`config.mk`:
```
export PLATFORM = asap7
export DESIGN_NAME = csa_row_accumulator
export DESIGN_NICKNAME = d
export VERILOG_FILES = /design/src/rtl/csa_row_accumulator.sv
export SDC_FILE = /design/constraint.sdc
export NUM_CORES = 1
export LEC_CHECK = 0
export BUFFER_PORTS_ARGS = -buffer_cell BUFx3_ASAP7_75t_R
export CAP_MARGIN = 40
export CELL_PAD_IN_SITES_DETAIL_PLACEMENT = 1
export CELL_PAD_IN_SITES_GLOBAL_PLACEMENT = 2
export CORE_UTILIZATION = 38
export CORNER = BC
export CTS_CLUSTER_SIZE = 12
export DETAILED_ROUTE_END_ITERATION = 10
export GPL_ROUTABILITY_DRIVEN = 0
export PLACE_DENSITY = 0.83
export RECOVER_POWER = 25
export SETUP_SLACK_MARGIN = 40.0
export SLEW_MARGIN = 10
export SYNTH_ARGS = -nofsm -noshare
export SYNTH_HDL_FRONTEND = slang
export SYNTH_SLANG_ARGS = --single-unit
```
`constraint.sdc`:
```
# times in ps, capacitances in fF
create_clock -name clk -period 320 [get_ports clk]
set_input_delay 64 -clock clk [delete_from_list [all_inputs] [get_ports clk]]
set_output_delay 64 -clock clk [all_outputs]
set_load 2 [all_outputs]
```
`src/rtl/csa_row_accumulator.sv`:
```
// Sequential carry-save accumulator: folds aligned partial-product rows into a
// registered (sum, carry) pair with 3:2 full-adder rows, LANES rows per beat.
module csa_row_accumulator #(
   parameter int unsigned WIDTH      = 24,
   parameter int unsigned TERMS      = 24,
   parameter int unsigned LANES      = 1,
   parameter int unsigned SHIFT_STEP = 1,
   parameter int unsigned ACC_W      = 48
) (
   input  logic                     clk,
   input  logic                     rst,
   input  logic                     in_valid,
   output logic                     in_ready,
   input  logic [LANES*WIDTH-1:0]   in_term,
   output logic                     out_valid,
   input  logic                     out_ready,
   output logic [ACC_W-1:0]         out_sum,
   output logic [ACC_W-1:0]         out_carry,
   output logic                     busy
);

   localparam int unsigned SAFE_LANES = (LANES == 0) ? 1 : LANES;
   localparam int unsigned BEATS      = TERMS / SAFE_LANES;
   localparam int unsigned CNT_W      = (BEATS < 2) ? 1 : $clog2(BEATS + 1);

   localparam logic [1:0] S_IDLE  = 2'd0;
   localparam logic [1:0] S_ACCUM = 2'd1;
   localparam logic [1:0] S_DONE  = 2'd2;

   generate
      if ((LANES != 1 && LANES != 2) || (TERMS % SAFE_LANES) != 0) begin : g_param_check
         $error("csa_row_accumulator: LANES must be 1 or 2 and divide TERMS");
      end
   endgenerate

   logic [1:0]       state;
   logic [CNT_W-1:0] beat;
   logic [ACC_W-1:0] acc_s;
   logic [ACC_W-1:0] acc_c;

   logic [ACC_W-1:0] fold_s;
   logic [ACC_W-1:0] fold_c;
   logic [ACC_W-1:0] row_t;
   logic [ACC_W-1:0] next_s;
   logic [WIDTH-1:0] lane_row;
   int unsigned      beat_idx;
   int unsigned      beat_nxt;
   logic             last_beat;
   logic             accept;

   assign accept    = in_valid && in_ready;
   assign in_ready  = (state != S_DONE);
   assign out_valid = (state == S_DONE);
   assign busy      = (state != S_IDLE);
   assign out_sum   = acc_s;
   assign out_carry = acc_c;

   // An IDLE beat starts from a zero accumulator at row index 0, so stale
   // contents left from the previous result never leak into a new operation.
   always_comb begin
      fold_s   = (state == S_IDLE) ? '0 : acc_s;
      fold_c   = (state == S_IDLE) ? '0 : acc_c;
      beat_idx = (state == S_IDLE) ? 0 : 32'(beat);
      beat_nxt = beat_idx + 1;
      last_beat = (beat_nxt == BEATS);
      row_t    = '0;
      next_s   = '0;
      lane_row = '0;
      for (int unsigned l = 0; l < LANES; l++) begin
         lane_row = in_term[l*WIDTH +: WIDTH];
         row_t    = ACC_W'(lane_row) << ((beat_idx * LANES + l) * SHIFT_STEP);
         next_s   = fold_s ^ fold_c ^ row_t;
         fold_c   = ((fold_s & fold_c) | (fold_s & row_t) | (fold_c & row_t)) << 1;
         fold_s   = next_s;
      end
   end

   always_ff @(posedge clk) begin
      if (rst) begin
         state <= S_IDLE;
         beat  <= '0;
         acc_s <= '0;
         acc_c <= '0;
      end else begin
         case (state)
            S_IDLE, S_ACCUM: begin
               if (accept) begin
                  acc_s <= fold_s;
                  acc_c <= fold_c;
                  beat  <= CNT_W'(beat_nxt);
                  state <= last_beat ? S_DONE : S_ACCUM;
               end
            end
            S_DONE: begin
               if (out_ready) begin
                  state <= S_IDLE;
                  beat  <= '0;
               end
            end
            default: begin
               state <= S_IDLE;
               beat  <= '0;
            end
         endcase
      end
   end

endmodule

```
`asap7_excerpts/config.mk`:
```
# From asap7/config.mk (excerpt)
# A value set with ?= is a default, which the design's own settings replace.
export DONT_USE_CELLS          = *x1p*_ASAP7* *xp*_ASAP7*
export DONT_USE_CELLS          += SDF* ICG*
export IO_PLACER_H             ?= M4
export IO_PLACER_V             ?= M5
export PLACE_DENSITY ?= 0.60
export MIN_ROUTING_LAYER       ?= M2
export MIN_CLK_ROUTING_LAYER   ?= M4
export MAX_ROUTING_LAYER       ?= M7
```
`asap7_excerpts/tech.lef`:
```
# From asap7/lef/asap7_tech_1x_201209.lef (excerpt)
LAYER M1
  TYPE ROUTING ;
  DIRECTION VERTICAL ;
  PITCH 0.036 ;
  WIDTH 0.018 ;
END M1
LAYER M2
  TYPE ROUTING ;
  DIRECTION HORIZONTAL ;
  WIDTH 0.018 ;
  PITCH 0.045 0.036 ;
END M2
LAYER M3
  TYPE ROUTING ;
  DIRECTION VERTICAL ;
  PITCH 0.036 ;
  WIDTH 0.018 ;
END M3
LAYER M4
  TYPE ROUTING ;
  DIRECTION HORIZONTAL ;
  PITCH 0.048 ;
  WIDTH 0.024 ;
END M4
LAYER M5
  TYPE ROUTING ;
  DIRECTION VERTICAL ;
  PITCH 0.048 ;
  WIDTH 0.024 ;
END M5
LAYER M6
  TYPE ROUTING ;
  DIRECTION HORIZONTAL ;
  PITCH 0.064 ;
  WIDTH 0.032 ;
END M6
LAYER M7
  TYPE ROUTING ;
  DIRECTION VERTICAL ;
  PITCH 0.064 ;
  WIDTH 0.032 ;
  TYPE ROUTING ;
  DIRECTION VERTICAL ;
END M7
# From asap7/lef/asap7sc7p5t_28_R_1x_220121a.lef (excerpt)
SITE asap7sc7p5t
  CLASS CORE ;
  SIZE 0.054 BY 0.270 ;
END asap7sc7p5t
```
`asap7_excerpts/setRC.tcl`:
```
# From asap7/setRC.tcl (excerpt)
# Resistance in kohm and capacitance in fF, per um of wire. Final timing uses extracted values instead.
set_layer_rc -layer M2 -resistance 4.62311E-02 -capacitance 1.84542E-01
set_layer_rc -layer M3 -resistance 3.63251E-02 -capacitance 1.53955E-01
set_layer_rc -layer M4 -resistance 2.03083E-02 -capacitance 1.89434E-01
set_layer_rc -layer M5 -resistance 1.93005E-02 -capacitance 1.71593E-01
set_layer_rc -layer M6 -resistance 1.18619E-02 -capacitance 1.76146E-01
set_layer_rc -layer M7 -resistance 1.25311E-02 -capacitance 1.47030E-01
set_wire_rc -signal -resistance 3.23151E-02 -capacitance 1.73323E-01
set_wire_rc -clock -resistance 5.13971E-02 -capacitance 1.44549E-01
```
`asap7_excerpts/cells.lib`:
```
/* Parts of the Liberty data used for synthesis and timing (excerpt, values as in the source). It
   holds, for a selection of cell families, the type with the most instances after synthesis (run
   1). Some cells of the worst setup path after synthesis (run 1) are included. Some of that path's
   arcs have their delay table, with only the index points near the path's slews and loads. Of an
   arc's conditions, only those that set its delay on the path are kept. Units and nominal
   conditions, the same in each file, are given once. Everything else is left out. */
/* asap7/lib/NLDM/asap7sc7p5t_AO_RVT_FF_nldm_211120.lib.gz */
library (asap7sc7p5t_AO_RVT_FF_nldm_211120) {
  delay_model : table_lookup;
  capacitive_load_unit (1,ff);
  leakage_power_unit : "1pW";
  time_unit : "1ps";
  voltage_unit : "1V";
  nom_temperature : 0;
  nom_voltage : 0.77;
  operating_conditions (PVT_0P77V_0C) {
    process : 1;
    temperature : 0;
    voltage : 0.77;
  }
  lu_table_template (delay_template_7x7_x1) {
    variable_1 : input_net_transition;
    variable_2 : total_output_net_capacitance;
  }
  cell (AO21x1_ASAP7_75t_R) {
    area : 0.08748;
    leakage_power () {
      value : 82.0151;
    }
    pin (Y) {
      direction : output;
      function : "(A1 * A2) + (B)";
      timing () {
        related_pin : "B";
        timing_sense : positive_unate;
        timing_type : combinational;
        when : "(!A1 * A2)";
        cell_fall (delay_template_7x7_x1) {
          index_1 ("5, 10, 20");
          index_2 ("1.44, 2.88");
          values ( \
            "17.1689, 20.9613", \
            "18.2854, 22.0666", \
            "20.3957, 24.1997" \
          );
        }
      }
    }
    pin (A1) {
      direction : input;
      capacitance : 0.620008;
    }
    pin (A2) {
      direction : input;
      capacitance : 0.634173;
    }
    pin (B) {
      direction : input;
      capacitance : 0.634463;
    }
  }
}
/* asap7/lib/NLDM/asap7sc7p5t_INVBUF_RVT_FF_nldm_220122.lib.gz */
library (asap7sc7p5t_INVBUF_RVT_FF_nldm_211120) {
  lu_table_template (delay_template_7x7_x1) {
    variable_1 : input_net_transition;
    variable_2 : total_output_net_capacitance;
  }
  cell (BUFx6f_ASAP7_75t_R) {
    area : 0.1458;
    pin (Y) {
      direction : output;
      function : "A";
      timing () {
        related_pin : "A";
        timing_sense : positive_unate;
        timing_type : combinational;
        cell_rise (delay_template_7x7_x1) {
          index_1 ("20, 40, 80");
          index_2 ("2.88, 5.76, 11.52");
          values ( \
            "15.2904, 17.0001, 19.9247", \
            "18.7636, 20.5212, 23.5191", \
            "23.2679, 25.1298, 28.2278" \
          );
        }
      }
    }
    pin (A) {
      direction : input;
      capacitance : 1.33316;
    }
  }
  cell (INVx1_ASAP7_75t_R) {
    area : 0.04374;
    leakage_power () {
      value : 32.6162;
    }
    pin (Y) {
      direction : output;
      function : "!A";
    }
    pin (A) {
      direction : input;
      capacitance : 0.683716;
    }
  }
}
/* asap7/lib/NLDM/asap7sc7p5t_OA_RVT_FF_nldm_211120.lib.gz */
library (asap7sc7p5t_OA_RVT_FF_nldm_211120) {
  lu_table_template (delay_template_7x7_x1) {
    variable_1 : input_net_transition;
    variable_2 : total_output_net_capacitance;
  }
  cell (OA21x2_ASAP7_75t_R) {
    area : 0.10206;
    pin (Y) {
      direction : output;
      function : "(A1 * B) + (A2 * B)";
      timing () {
        related_pin : "A2";
        timing_sense : positive_unate;
        timing_type : combinational;
        cell_fall (delay_template_7x7_x1) {
          index_1 ("5, 10, 20");
          index_2 ("1.44, 2.88");
          values ( \
            "16.8908, 19.3758", \
            "18.2879, 20.7219", \
            "21.2878, 23.7336" \
          );
        }
      }
    }
    pin (A1) {
      direction : input;
      capacitance : 0.618357;
    }
    pin (A2) {
      direction : input;
      capacitance : 0.64849;
    }
    pin (B) {
      direction : input;
      capacitance : 0.636321;
    }
  }
}
/* asap7/lib/NLDM/asap7sc7p5t_SEQ_RVT_FF_nldm_220123.lib */
library (asap7sc7p5t_SEQ_RVT_FF_nldm_220123) {
  lu_table_template (delay_template_7x7) {
    variable_1 : input_net_transition;
    variable_2 : total_output_net_capacitance;
  }
  cell (DFFHQNx1_ASAP7_75t_R) {
    area : 0.2916;
    leakage_power () {
      value : 150.698;
    }
    pin (QN) {
      direction : output;
      function : "IQN";
      timing () {
        related_pin : "CLK";
        timing_sense : non_unate;
        timing_type : rising_edge;
        cell_rise (delay_template_7x7) {
          index_1 ("5, 10");
          index_2 ("0.72, 1.44, 2.88");
          values ( \
            "33.7549, 37.0862, 42.5329", \
            "35.3278, 38.6193, 44.0722" \
          );
        }
      }
    }
    pin (CLK) {
      direction : input;
      capacitance : 0.52201;
    }
    pin (D) {
      direction : input;
      capacitance : 0.62135;
    }
    ff (IQN,IQNN) {
      clocked_on : "CLK";
      next_state : "!D";
    }
  }
}
```
== After elaboration in Yosys (flattened, before gate mapping) ==
Cells that the tools add are included.

* Register bits after elaboration: 102
* Latch bits: 0
* Bits in writable memories: 0
* ROM bits: 0
* Input bits: 28
* Output and inout bits: 99
* Logic and storage cells: 35
* Memories: 0

* $add $sub $neg: 1
* Multipliers: 0
* Divide/modulo/power cells: 0
* Magnitude comparators: 0
* Equality and inequality tests: 6
* Shift-type cells: 1
* Multiplexer cells: 10
* Bitwise gates (word level): 7
* Reduce and logical (&&, ||, !) cells: 6

{| class="wikitable"
|+ Operators with widths
! operator !! number
|-
| bitwise AND 47 bit || 3
|-
| two-way mux 48 bit || 2
|-
| bitwise XOR 48 bit || 2
|-
| OR 47 bit || 2
|-
| << shifter 24 x 5 -> 48 bit || 1
|-
| two-way mux 5 bit || 3
|-
| case mux 5 bit (2 select lines) || 1
|-
| adder 5 x 1 -> 6 bit (second input constant) || 1
|-
| equality test 6 x 5 -> 1 bit (second input constant) || 1
|-
| two-way mux 2 bit || 3
|-
| != test 2 bit (second input constant) || 2
|-
| case mux 2 bit (2 select lines) || 1
|-
| AND reduction 2 bit || 2
|-
| equality test 2 x 1 -> 1 bit (second input constant) || 1
|-
| equality test 2 bit (second input constant) || 1
|-
| logical NOT 2 bit || 1
|-
| != test 2 x 1 -> 1 bit (second input constant) || 1
|-
| nonzero test 2 bit || 1
|-
| OR reduction 2 bit || 1
|-
| logical AND 1 bit || 1
|}

== Logic depth before layout (Yosys ltp) ==
Gate-level depths: netlist (run 1).

* Depth after elaboration: 7
* Gate-level depth with buffers: 12

== Worst setup path before layout (run 1) ==
OpenSTA, ideal clock, no wires.

* Kind: register to register
* Start point: reg state[0]
* End point: reg acc_s[20] (netlist: out_sum[20])
* Library setup time: 7.0 ps
* Arrival time: 258.3 ps
* Required time: 313.0 ps
* Path slack: 54.8 ps
* Cell stages (with the launch flop): 11
* Buffers on the path: 2
* Cells stage by stage: DFFHQNx1 BUFx6f AOI21x1 BUFx6f AO21x1 OA21x2 AO32x2 AO32x1 AO21x1 AO222x2 OA21x2

* Word-level cells in the longest chain between the ends: 4

{| class="wikitable"
|+ Ends and longest elaborated chain
! element !! line !! source
|-
| start: declaration || 36 || <nowiki>logic [1:0] state;</nowiki>
|-
| start signal: assignment || 91 || <nowiki>state <= last_beat ? S_DONE : S_ACCUM;</nowiki>
|-
| logical NOT 2 bit || n/a ||
|-
| two-way mux 5 bit, or another cell as far along || 63 || <nowiki>beat_idx = (state == S_IDLE) ? 0 : 32'(beat);</nowiki>
|-
| << shifter 24 x 5 -> 48 bit / bitwise XOR 48 bit (equally long branches) || 71, 72 ||
|-
| bitwise XOR 48 bit || 72 || <nowiki>next_s = fold_s ^ fold_c ^ row_t;</nowiki>
|-
| end signal: assignment || 88 || <nowiki>acc_s <= fold_s;</nowiki>
|-
| end: declaration || 38 || <nowiki>logic [ACC_W-1:0] acc_s;</nowiki>
|}

Parallel ways exist; a longest one is shown, timed or not.
A chain may end at the register's enable or synchronous reset.

== Worst setup path after layout (run 1) ==
* Start point: reg state[1]
* End point: reg acc_s[28] (netlist: out_sum[28])

The elaborated chain is that of the path after synthesis.

== The excerpt's cells in the synthesized netlist (run 1) ==
{| class="wikitable"
|+ Cells by type
! library cell !! number !! area of all instances (um2)
|-
| INVx1 || 126 || 5.511
|-
| DFFHQNx1 || 102 || 29.743
|-
| AO21x1 || 98 || 8.573
|-
| OA21x2 || 80 || 8.165
|-
| BUFx6f || 5 || 0.729
|-
| types not in the excerpt (43) || 829 || 87.101
|-
| all cells || 1240 || 139.822
|}

== Worst setup path after synthesis (run 1), arc by arc ==
OpenSTA, ideal clock, no wires.

* Kind: register to register
* Launch clock arrival: 0.0 ps

{| class="wikitable"
|+ Arc by arc
! library cell !! timing arc !! edge in and out !! slew at the input (ps) !! output load (fF) !! arc delay (ps)
|-
| DFFHQNx1 || CLK to QN || rise to rise || 0.0 || 1.97 || 37.5
|-
| BUFx6f || A to Y || rise to rise || 20.5 || 7.91 || 18.2
|-
| AOI21x1 || A2 to Y || rise to fall || 11.6 || 7.27 || 20.6
|-
| BUFx6f || A to Y || fall to fall || 36.6 || 7.06 || 22.5
|-
| AO21x1 || A2 to Y || fall to fall || 10.4 || 1.30 || 16.7
|-
| OA21x2 || A2 to Y || fall to fall || 9.9 || 0.44 || 16.6
|-
| AO32x2 || B2 to Y || fall to fall || 5.6 || 4.26 || 31.3
|-
| AO32x1 || A3 to Y || fall to fall || 17.5 || 1.78 || 28.2
|-
| AO21x1 || B to Y || fall to fall || 13.7 || 2.00 || 20.5
|-
| AO222x2 || C2 to Y || fall to fall || 13.4 || 0.65 || 29.5
|-
| OA21x2 || A2 to Y || fall to fall || 9.2 || 0.62 || 16.7
|}

* Arrival time: 258.3 ps
* Required time: 313.0 ps
* Path slack: 54.8 ps

==> results of run 1 <==
-- cells in the mapped netlist, drive strengths merged (2+ instances only) --
| cell type | n | area [µm²] |
|---|---|---|
| NAND2 | 72 | 6.30 |
| DFFHQN | 102 | 29.7 |
| AOI21 | 54 | 6.30 |
| AND3 | 67 | 5.88 |
| NAND3 | 3 | 0.481 |
| AND2 | 86 | 7.52 |
| OAI22 | 19 | 2.77 |
| OAI21 | 18 | 2.10 |
| BUF | 102 | 8.22 |
| AO32 | 31 | 3.63 |
| OR2 | 16 | 1.40 |
| MAJ | 15 | 1.97 |
| AOI22 | 19 | 2.77 |
| AOI211 | 10 | 1.75 |
| OR4 | 36 | 3.67 |
| AND4 | 17 | 1.74 |
| AO21 | 101 | 8.88 |
| AO221 | 35 | 5.10 |
| AOI221 | 6 | 1.22 |
| AO22 | 20 | 2.64 |
| OA22 | 8 | 1.17 |
| NOR3 | 2 | 0.321 |
| XOR2 | 3 | 0.481 |
| OA21 | 80 | 8.16 |
| AND5 | 8 | 0.933 |
| OA222 | 4 | 0.700 |
| OA211 | 43 | 5.02 |
| OA33 | 2 | 0.292 |
| OR3 | 61 | 5.34 |
| AO222 | 3 | 0.525 |
| NOR2 | 56 | 4.90 |
| XNOR2 | 4 | 0.642 |
| AO33 | 3 | 0.437 |
| OR5 | 3 | 0.350 |
| INV | 126 | 5.51 |
-- tightest hold or removal path, cell delays in order --
cell and delay (ps):
BUFx3 9, OR2x2 14, OA21x2 13, NOR2x1 6
-- layout make-up --
class	instances	share of cell area, %
tie	1	0.0274
clock inverter	1	0.0457
clock buffer	14	1.26
sequential	102	18.7
multi-input combinational	910	60.9
tap	140	2.56
inverter	126	3.47
timing repair buffer	224	13.1
-- power by group through the flow --
stage	Sequential, mW	Combinational, mW	Clock, mW
detailed placement	0.539	0.342	0
global placement	0.538	0.339	0
finish	0.519	0.362	0.336
floorplan	0.535	0.268	0
global route	0.521	0.375	0.353
CTS	0.519	0.352	0.339
-- flip-flops by register name (all words and copies together), names as in the netlist --
name       count
out_sum       48
beat           5
out_carry     47
state          2
-- through the flow --
stage               util (%)  setup WS (ps)  hold WS (ps)
floorplan                  -           54.8          44.4
detailed placement      42.0           13.1          46.5
global placement        41.9           18.6          45.9
global route            44.1           30.9          40.0
CTS                     43.4           37.0          40.9
finish                  44.1           34.8          42.7
-- cells in the final DEF (no fill, tap or decap), types with 4 or more instances in the layout --
cell,instances
AND2x2,82
AND2x4,4
AND3x1,66
AND4x1,17
AND5x1,8
AO21x1,89
AO21x2,13
AO221x1,33
AO22x1,18
AO32x1,27
AO32x2,4
AOI211x1,10
AOI21x1,54
AOI221x1,6
AOI22x1,19
BUFx2,51
BUFx3,141
BUFx4,11
BUFx4f,5
BUFx6f,24
DFFHQNx1,99
INVx1,124
MAJx2,15
NAND2x1,70
NOR2x1,54
OA211x2,43
OA21x2,80
OA222x2,4
OA22x2,8
OAI21x1,18
OAI22x1,19
OR2x2,16
OR3x1,61
OR4x1,36
XNOR2x2,4
-- cell families after synthesis --
kind of cell,Yosys count,synth area share (%)
other,1,0.0313
adder cells (fa/ha/maj),15,1.41
AO/OA/AOI/OAI,460,38.9
buffers and inverters,228,9.82
AND/OR/NAND/NOR,427,27.8
XOR/XNOR,7,0.803
flip-flops,102,21.3
-- final timing paths --
check                               start  slack [ps]  cells past startpoint                        to
setup / recovery    state[1]$_SDFFE_PP0P_          35                      9  out_sum[28]$_SDFFE_PP0P_
hold / removal                  out_ready          43                      4     state[1]$_SDFFE_PP0P_
setup reg to reg    state[1]$_SDFFE_PP0P_          35                      9  out_sum[28]$_SDFFE_PP0P_
hold reg to reg   out_sum[1]$_SDFFE_PP0P_          47                      2   out_sum[1]$_SDFFE_PP0P_
-- per-layer routing --
metal | routed length (µm) | vias to the layer above | part of all wire, %
M2 | 1800 | 7296 | 39
M3 | 2220 | 913 | 48
M7 | 0 | - | 0
M5 | 99 | 0 | 2.2
M6 | 0 | 0 | 0
M4 | 470 | 114 | 10
M1 | - | 4813 | -
-- repair_timing --
action                                  CTS  global route
gates resized for setup                  22            28
pin swaps                                11            38
gates cloned                              6             2
endpoints found under the setup margin   61            45
endpoints found under the hold margin     0             0
setup buffers                            20            27
==> results.sh, run 1 <==
export IMPL_cts_root_buf="BUFx4"
export IMPL_tightest_slew_ps=161
export IMPL_synthesis_nets=1268
export IMPL_cp_cell_sequence="AO21x2 > BUFx6f > AND2x4 > OR3x1 > AO32x2 > AO32x1 > OA21x2 > OR5x1 > NOR2x1"
export IMPL_viasPerCell=8.65
export IMPL_ys_ff_latch=102
export IMPL_cpPeakStageDelay_ps=56
export IMPL_ir_drop_mv=2.44
export IMPL_drive_gt1_share_pct=39.3
export IMPL_path_buf_inv=1
export IMPL_crit_type="reg2reg"
export IMPL_seqPwrFrac_pct=42.6
export IMPL_startpoint_type="flip-flop"
export IMPL_crit_arrival_ps=328
export IMPL_cts_tree="done"
export IMPL_io_pins=127
export IMPL_area_growth_syn_to_layout_pct=14.1
export IMPL_cap_violations=0
export IMPL_cp_end_kind="flip-flop"
export IMPL_path_clk_slew_ps=23
export IMPL_leakage_nw=112
export IMPL_antenna_cells=0
export IMPL_period_share_pct=89.1
export IMPL_synth_ff_type="DFFHQNx1"
export IMPL_p_int_uw=824
export IMPL_drtIter0Drc=285
export IMPL_first_pass_iters=4
export IMPL_drc=0
export IMPL_yosysUniqueCellTypes=48
export IMPL_async_flop_share_pct=0
export IMPL_m3_usage_pct=23.5
export IMPL_core_um2=361
export IMPL_clk_latency_ps=53
export IMPL_grtUsagem4_pct=2.55
export IMPL_fp_dieArea_um2=449
export IMPL_setup_viol=0
export IMPL_hold_viol_final=0
export IMPL_wirelength_mm=4.59
export IMPL_use_m2_pct=28.7
export IMPL_dpl_cell_area_um2=152
export IMPL_cts_buffers=9
export IMPL_die_height_um=21.2
export IMPL_grt_total_usage_pct=11.8
export IMPL_fp_row_count=70
export IMPL_relSlewSlack_pct=49.7
export IMPL_cp_max_fo=6
export IMPL_cpMaxStageDelayCell="DFFHQNx2"
export IMPL_syn_area_um2=140
export IMPL_rsz0062_at_grt="true"
export IMPL_power_density_mw_per_mm2=7640
export IMPL_slew_violations=0
export IMPL_syn_inst=1240
export IMPL_comb_power_share_pct=29.7
export IMPL_switchingPower_uw=394
export IMPL_cts_buffer_depth=2
export IMPL_h_tree_depth=3
export IMPL_power_frac_clock_pct=27.6
export IMPL_postCtsHoldBufs=0
export IMPL_overflow=0
export IMPL_numPortBuffers=125
export IMPL_die_width_um=21.2
export IMPL_fillerInstances=2488
export IMPL_grt_pass1_vias=11300
export IMPL_antenna_left=0
export IMPL_start_util_pct=38.7
export IMPL_grt_pass1_wl_mm=6.64
export IMPL_setup_tns_ps=0
export IMPL_regArea_um2=29.8
export IMPL_dp_hpwl_mm=3.31
export IMPL_cp_top_family="compound AO/OA/AOI/OAI gates"
export IMPL_ys_seq_area_share_pct=21.3
export IMPL_wire_per_inst_um=3.02
export IMPL_fin_crit_ps=285
export IMPL_dp_cells=1448
export IMPL_multi_input_area_um2=97.1
export IMPL_grt_max_degree=56
export IMPL_clock_fmax_mhz=3510
export IMPL_avgSynthCellArea_um2=0.113
export IMPL_fin_area_um2=160
export IMPL_status="complete, no violations"
export IMPL_ys_warn_count=1
export IMPL_hold_path_class="in2reg"
export IMPL_final_nets=1402
export IMPL_busiest_layer="M2"
export IMPL_routed_via_count=13100
export IMPL_skew_ps=3.75
export IMPL_required_ps=363
export IMPL_cts_sinks=102
export IMPL_swShare_pct=32.4
export IMPL_p_total_mw=1.22
export IMPL_instances_no_fill=1518
Power figures use the tool's default switching activity.
==> inputs of run 2 (changes only) <==
==> constraint.sdc (replaced) <==
# times in ps, capacitances in fF
create_clock -name clk -period 320 [get_ports clk]
set_input_delay 16 -clock clk [delete_from_list [all_inputs] [get_ports clk]]
set_output_delay 16 -clock clk [all_outputs]
set_load 2 [all_outputs]
==> results.sh, run 2 (synthesis results as in run 1) <==
export IMPL_status="complete, no violations"
export IMPL_fillerInstances=2525
export IMPL_die_height_um=21.2
export IMPL_io_pins=127
export IMPL_leakage_nw=115
export IMPL_crit_arrival_ps=331
export IMPL_final_common_cell="BUFx3"
export IMPL_path_clk_slew_ps=22
export IMPL_dp_cells=1457
export IMPL_area_growth_syn_to_layout_pct=15.5
export IMPL_cp_end_kind="flip-flop"
export IMPL_required_ps=362
export IMPL_place_ws_ps=3.54
export IMPL_ir_drop_mv=2.62
export IMPL_die_width_um=21.2
export IMPL_viasPerCell=8.60
export IMPL_cts_tree="done"
export IMPL_startpoint_type="flip-flop"
export IMPL_multi_input_area_um2=97.3
export IMPL_layout_common_cells="171 x BUFx3, 124 x INVx1, 99 x DFFHQNx1, 92 x AO21x1, 83 x AND2x2"
export IMPL_cts_buffer_depth=2
export IMPL_wire_per_inst_um=3.00
export IMPL_setup_viol=0
export IMPL_power_density_mw_per_mm2=7340
export IMPL_numPortBuffers=125
export IMPL_skew_ps=4.78
export IMPL_slew_violations=0
export IMPL_reg2reg_slack_ps=32
export IMPL_cap_violations=0
export IMPL_crit_type="reg2reg"
export IMPL_cts_sinks=102
export IMPL_grt_max_degree=40
export IMPL_r2r_end="out_sum[38]$_SDFFE_PP0P_"
export IMPL_cts_buffers=9
export IMPL_cp_max_fo=12
export IMPL_hold_viol_final=0
export IMPL_fin_crit_ps=288
export IMPL_clock_fmax_mhz=3470
export IMPL_reg2reg_depth=9
export IMPL_antenna_cells=0
export IMPL_routed_via_count=13300
export IMPL_rsz0062_at_grt="true"
export IMPL_drc=0
export IMPL_dp_hpwl_mm=3.38
export IMPL_whs_path_depth=4
export IMPL_fp_row_count=70
export IMPL_worst_hold_path_endpoint="out_carry[26]$_SDFFE_PP0P_"
export IMPL_overflow=0
export IMPL_clk_latency_ps=53
export IMPL_final_nets=1432
export IMPL_grt_pass1_wl_mm=6.73
export IMPL_cts_root_buf="BUFx4"
export IMPL_largest_reg_flops=48
export IMPL_start_util_pct=38.7
export IMPL_first_pass_iters=4
export IMPL_tightest_slew_ps=101
export IMPL_timing_rr_start="state[0]$_SDFFE_PP0P_"
export IMPL_setup_ws_ps=31.6
export IMPL_core_um2=361
export IMPL_wirelength_mm=4.65
export IMPL_drtIter0Drc=476
export IMPL_h_tree_depth=3
export IMPL_relSlewSlack_pct=68.3
export IMPL_drive_gt1_share_pct=40.7
export IMPL_fp_dieArea_um2=449
export IMPL_period_share_pct=90.1
export IMPL_grt_total_usage_pct=11.9
export IMPL_regArea_um2=29.8
export IMPL_setup_tns_ps=0
export IMPL_instances_no_fill=1548
export IMPL_hp_start="in_valid"
export IMPL_antenna_left=0
export IMPL_hold_path_class="in2reg"
export IMPL_grt_pass1_vias=11700
-- run 2: worst max-delay path by stage --
stage               slack (ps)  cells past startpoint                   from                    endpoint
floorplan                   55                     10  state[0]$_SDFFE_PP0P_    out_sum[20]$_SDFFE_PP0P_
global placement            10                      9  state[1]$_SDFFE_PP0P_  out_carry[19]$_SDFFE_PP0P_
detailed placement           4                      9  state[1]$_SDFFE_PP0P_  out_carry[19]$_SDFFE_PP0P_
CTS                         36                      9  state[0]$_SDFFE_PP0P_    out_sum[28]$_SDFFE_PP0P_
global route                30                     11  state[0]$_SDFFE_PP0P_    out_sum[28]$_SDFFE_PP0P_
finish                      32                      9  state[0]$_SDFFE_PP0P_    out_sum[38]$_SDFFE_PP0P_
-- run 2: what timing repair did --
item                                    in CTS  in global routing
endpoints found under the setup margin      78                 45
endpoints found under the hold margin       12                  0
setup buffers                               28                 35
hold buffers                                 4                  0
cloned                                       4                  5
pin swaps                                   15                 29
resized for setup                           20                 25
-- run 2: per-stage QoR --
stage | total power, mW | instance area, µm² | hold WS, ps | utilization [%]
4_1_cts | 1.17 | 158 | 2.99 | 43.6
3_3_place_gp | 0.878 | 152 | 46.0 | 42.1
3_5_place_dp | 0.880 | 152 | 46.3 | 42.1
2_1_floorplan | 0.803 | 140 | 37.2 | -
5_1_grt | 1.22 | 162 | 5.09 | 44.7
6_report | 1.19 | 162 | 8.36 | 44.7
-- run 2: critical path, stage by stage (launching register included) --
cell and delay (ps):
DFFHQNx2 57, AO21x2 29, BUFx6f 19, AND2x2 18
OR3x1 27, AO32x1 33, AO221x2 35, OR4x1 28
AND5x1 20, NOR2x1 7
-- run 2: final cells by class --
type / instances / share of cell area [%]
multi-input cells: 910 / 60.3
flip-flops and latches: 102 / 18.4
repair buffers: 254 / 14.2
inverters: 126 / 3.43
well taps: 140 / 2.53
clock buffers: 13 / 0.975
clock inverters: 2 / 0.108
tie cells: 1 / 0.0271
-- run 2: routing by layer --
| layer | vias up | part of all wire [%] | track usage [%] | routed length [µm] |
|---|---|---|---|---|
| M3 | 961 | 49 | 24.2 | 2280 |
| M6 | 0 | 0 | 0 | 0 |
| M2 | 7355 | 39 | 28.4 | 1800 |
| M1 | 4872 | - | - | - |
| M7 | - | 0 | 0 | 0 |
| M4 | 127 | 9.9 | 2.39 | 459 |
| M5 | 0 | 2.5 | 2.58 | 114 |
-- run 2: report_power, final --
group	switching [mW]	total [mW]	internal (mW)
sequential	0.0216	0.520	0.498
clock	0.173	0.298	0.125
combinational	0.203	0.368	0.165
total	0.397	1.19	0.789
==> inputs of run 3 (changes only) <==
--- a/config.mk
+++ b/config.mk
@@ -14,6 +14,7 @@
 export CTS_CLUSTER_SIZE = 12
 export DETAILED_ROUTE_END_ITERATION = 10
 export GPL_ROUTABILITY_DRIVEN = 0
+export MAX_ROUTING_LAYER = M5
 export PLACE_DENSITY = 0.83
 export RECOVER_POWER = 25
 export SETUP_SLACK_MARGIN = 40.0
==> results.sh, run 3 (synthesis results as in run 1) <==
export IMPL_setup_viol=0
export IMPL_final_nets=1409
export IMPL_slew_violations=0
export IMPL_reg2reg_depth=10
export IMPL_fin_area_um2=159
export IMPL_leakage_nw=111
export IMPL_cts_tree="done"
export IMPL_clock_fmax_mhz=3350
export IMPL_dp_hpwl_mm=3.31
export IMPL_skew_ps=5.90
export IMPL_timing_rr_start="state[1]$_SDFFE_PP0P_"
export IMPL_cp_endpoint="out_sum[20]$_SDFFE_PP0P_"
export IMPL_required_ps=372
export IMPL_cpMaxStageDelayCell="DFFHQNx1"
export IMPL_layout_common_cells="154 x BUFx3, 124 x INVx1, 101 x DFFHQNx1, 93 x AO21x1, 84 x AND2x2"
export IMPL_cp_end_kind="flip-flop"
export IMPL_m2_length_mm=1.83
export IMPL_cts_buffer_depth=2
export IMPL_crit_type="reg2reg"
export IMPL_antenna_cells=0
export IMPL_relSlewSlack_pct=66.5
export IMPL_cp_cell_sequence="BUFx3 > AOI21x1 > BUFx6f > AND2x4 > OR3x1 > AO32x2 > AO32x1 > AO21x1 > AO222x2 > OA21x2"
export IMPL_power_density_mw_per_mm2=7350
export IMPL_wirelength_mm=4.49
export IMPL_startpoint_type="flip-flop"
export IMPL_start_util_pct=38.7
export IMPL_cts_root_buf="BUFx4"
export IMPL_path_clk_slew_ps=29
export IMPL_cts_buffers=9
export IMPL_drtIter0Drc=367
export IMPL_wl_m3_mm=2.17
export IMPL_h_tree_depth=3
export IMPL_cp_startpoint="state[1]$_SDFFE_PP0P_"
export IMPL_grt_total_usage_pct=15.0
export IMPL_fp_dieArea_um2=449
export IMPL_hold_path_class="in2reg"
export IMPL_overflow=0
export IMPL_io_pins=127
export IMPL_dpl_cell_area_um2=152
export IMPL_area_growth_syn_to_layout_pct=13.6
export IMPL_fin_crit_ps=298
export IMPL_wire_per_inst_um=2.94
export IMPL_routed_via_count=13100
export IMPL_largest_reg_flops=48
export IMPL_instances_no_fill=1526
export IMPL_cts_sinks=102
export IMPL_rsz0062_at_grt="true"
export IMPL_antenna_left=0
export IMPL_period_share_pct=93.2
export IMPL_dp_cells=1454
export IMPL_die_width_um=21.2
export IMPL_cap_violations=0
export IMPL_hold_viol_final=0
export IMPL_grt_max_degree=51
export IMPL_numPortBuffers=125
export IMPL_crit_arrival_ps=351
export IMPL_ir_drop_mv=3.21
export IMPL_status="complete, no violations"
export IMPL_drc=0
export IMPL_r2r_end="out_sum[20]$_SDFFE_PP0P_"
export IMPL_m4_length_um=394
export IMPL_setup_tns_ps=0
export IMPL_final_common_cell="BUFx3"
export IMPL_tightest_slew_ps=107
export IMPL_cpPeakStageDelay_ps=49
export IMPL_drive_gt1_share_pct=39.5
export IMPL_clk_latency_ps=53
export IMPL_grt_pass1_wl_mm=6.58
export IMPL_core_um2=361
export IMPL_cp_max_fo=6
export IMPL_viasPerCell=8.61
export IMPL_fin_util_pct=44.0
export IMPL_reg2reg_slack_ps=22
export IMPL_fp_row_count=70
export IMPL_die_height_um=21.2
export IMPL_grt_pass1_vias=11400
export IMPL_first_pass_iters=4
export IMPL_fillerInstances=2491
export IMPL_whs_path_depth=5
[run 3: through the flow]
step | total power, mW | setup WS, ps | hold slack, ps
floorplan | 0.803 | 54.8 | 37.2
global placement | 0.875 | 16.7 | 45.7
detailed placement | 0.877 | 12.5 | 46.2
CTS | 1.16 | 27.9 | 2.07
global route | 1.19 | 20.9 | 2.08
finish | 1.17 | 21.8 | 2.72
[run 3: layer usage]
layer	up-vias	GRT usage (%)	part of all wire, %
M6	0	-	0
M2	7373	28.3	41
M5	0	2.14	2.3
M3	836	23.4	48
M7	-	-	0
M4	98	2.09	8.8
M1	4826	-	-
[run 3: what timing repair did]
item / in CTS / in global routing
cloned: 4 / 3
endpoints found under the hold margin: 12 / 0
gates resized for setup: 24 / 13
setup buffers: 31 / 15
setup endpoints to repair: 71 / 63
pin swaps: 26 / 35
hold buffers: 3 / 0
[run 3: power by group]
| group | switching [mW] | internal [mW] | total [mW] |
|---|---|---|---|
| sequential | 0.0209 | 0.498 | 0.519 |
| combinational | 0.199 | 0.160 | 0.360 |
| clock | 0.183 | 0.106 | 0.289 |
| total | 0.403 | 0.764 | 1.17 |
[run 3: how the worst min path moves through the flow]
| stage | slack, ps | endpoint | startpoint |
|---|---|---|---|
| after floorplan | 37 | state[1]$_SDFFE_PP0P_ | out_ready |
| after global placement | 46 | out_sum[1]$_SDFFE_PP0P_ | out_sum[1]$_SDFFE_PP0P_ |
| after detailed placement | 46 | out_sum[1]$_SDFFE_PP0P_ | out_sum[1]$_SDFFE_PP0P_ |
| after CTS | 2 | state[1]$_SDFFE_PP0P_ | out_ready |
| after global routing | 2 | state[1]$_SDFFE_PP0P_ | out_ready |
| final | 3 | state[1]$_SDFFE_PP0P_ | out_ready |
[run 3: area by class of cell]
class                   count  area, µm²  area share, %
tie cells                   1     0.0437         0.0275
flip-flops and latches    102       29.8           18.7
clock buffers              13       1.39          0.872
clock inverters             3      0.306          0.193
multi-input cells         909       97.0           61.1
inverters                 126       5.54           3.49
well taps                 140       4.08           2.57
repair buffers            232       20.7           13.0
[run 3: critical path: cells and delay by family, from the launching register on]
family | cells | cell delay, ps
buf+inv | 2 | 43
compound gates | 6 | 158
flops | 1 | 49
simple gates | 2 | 41
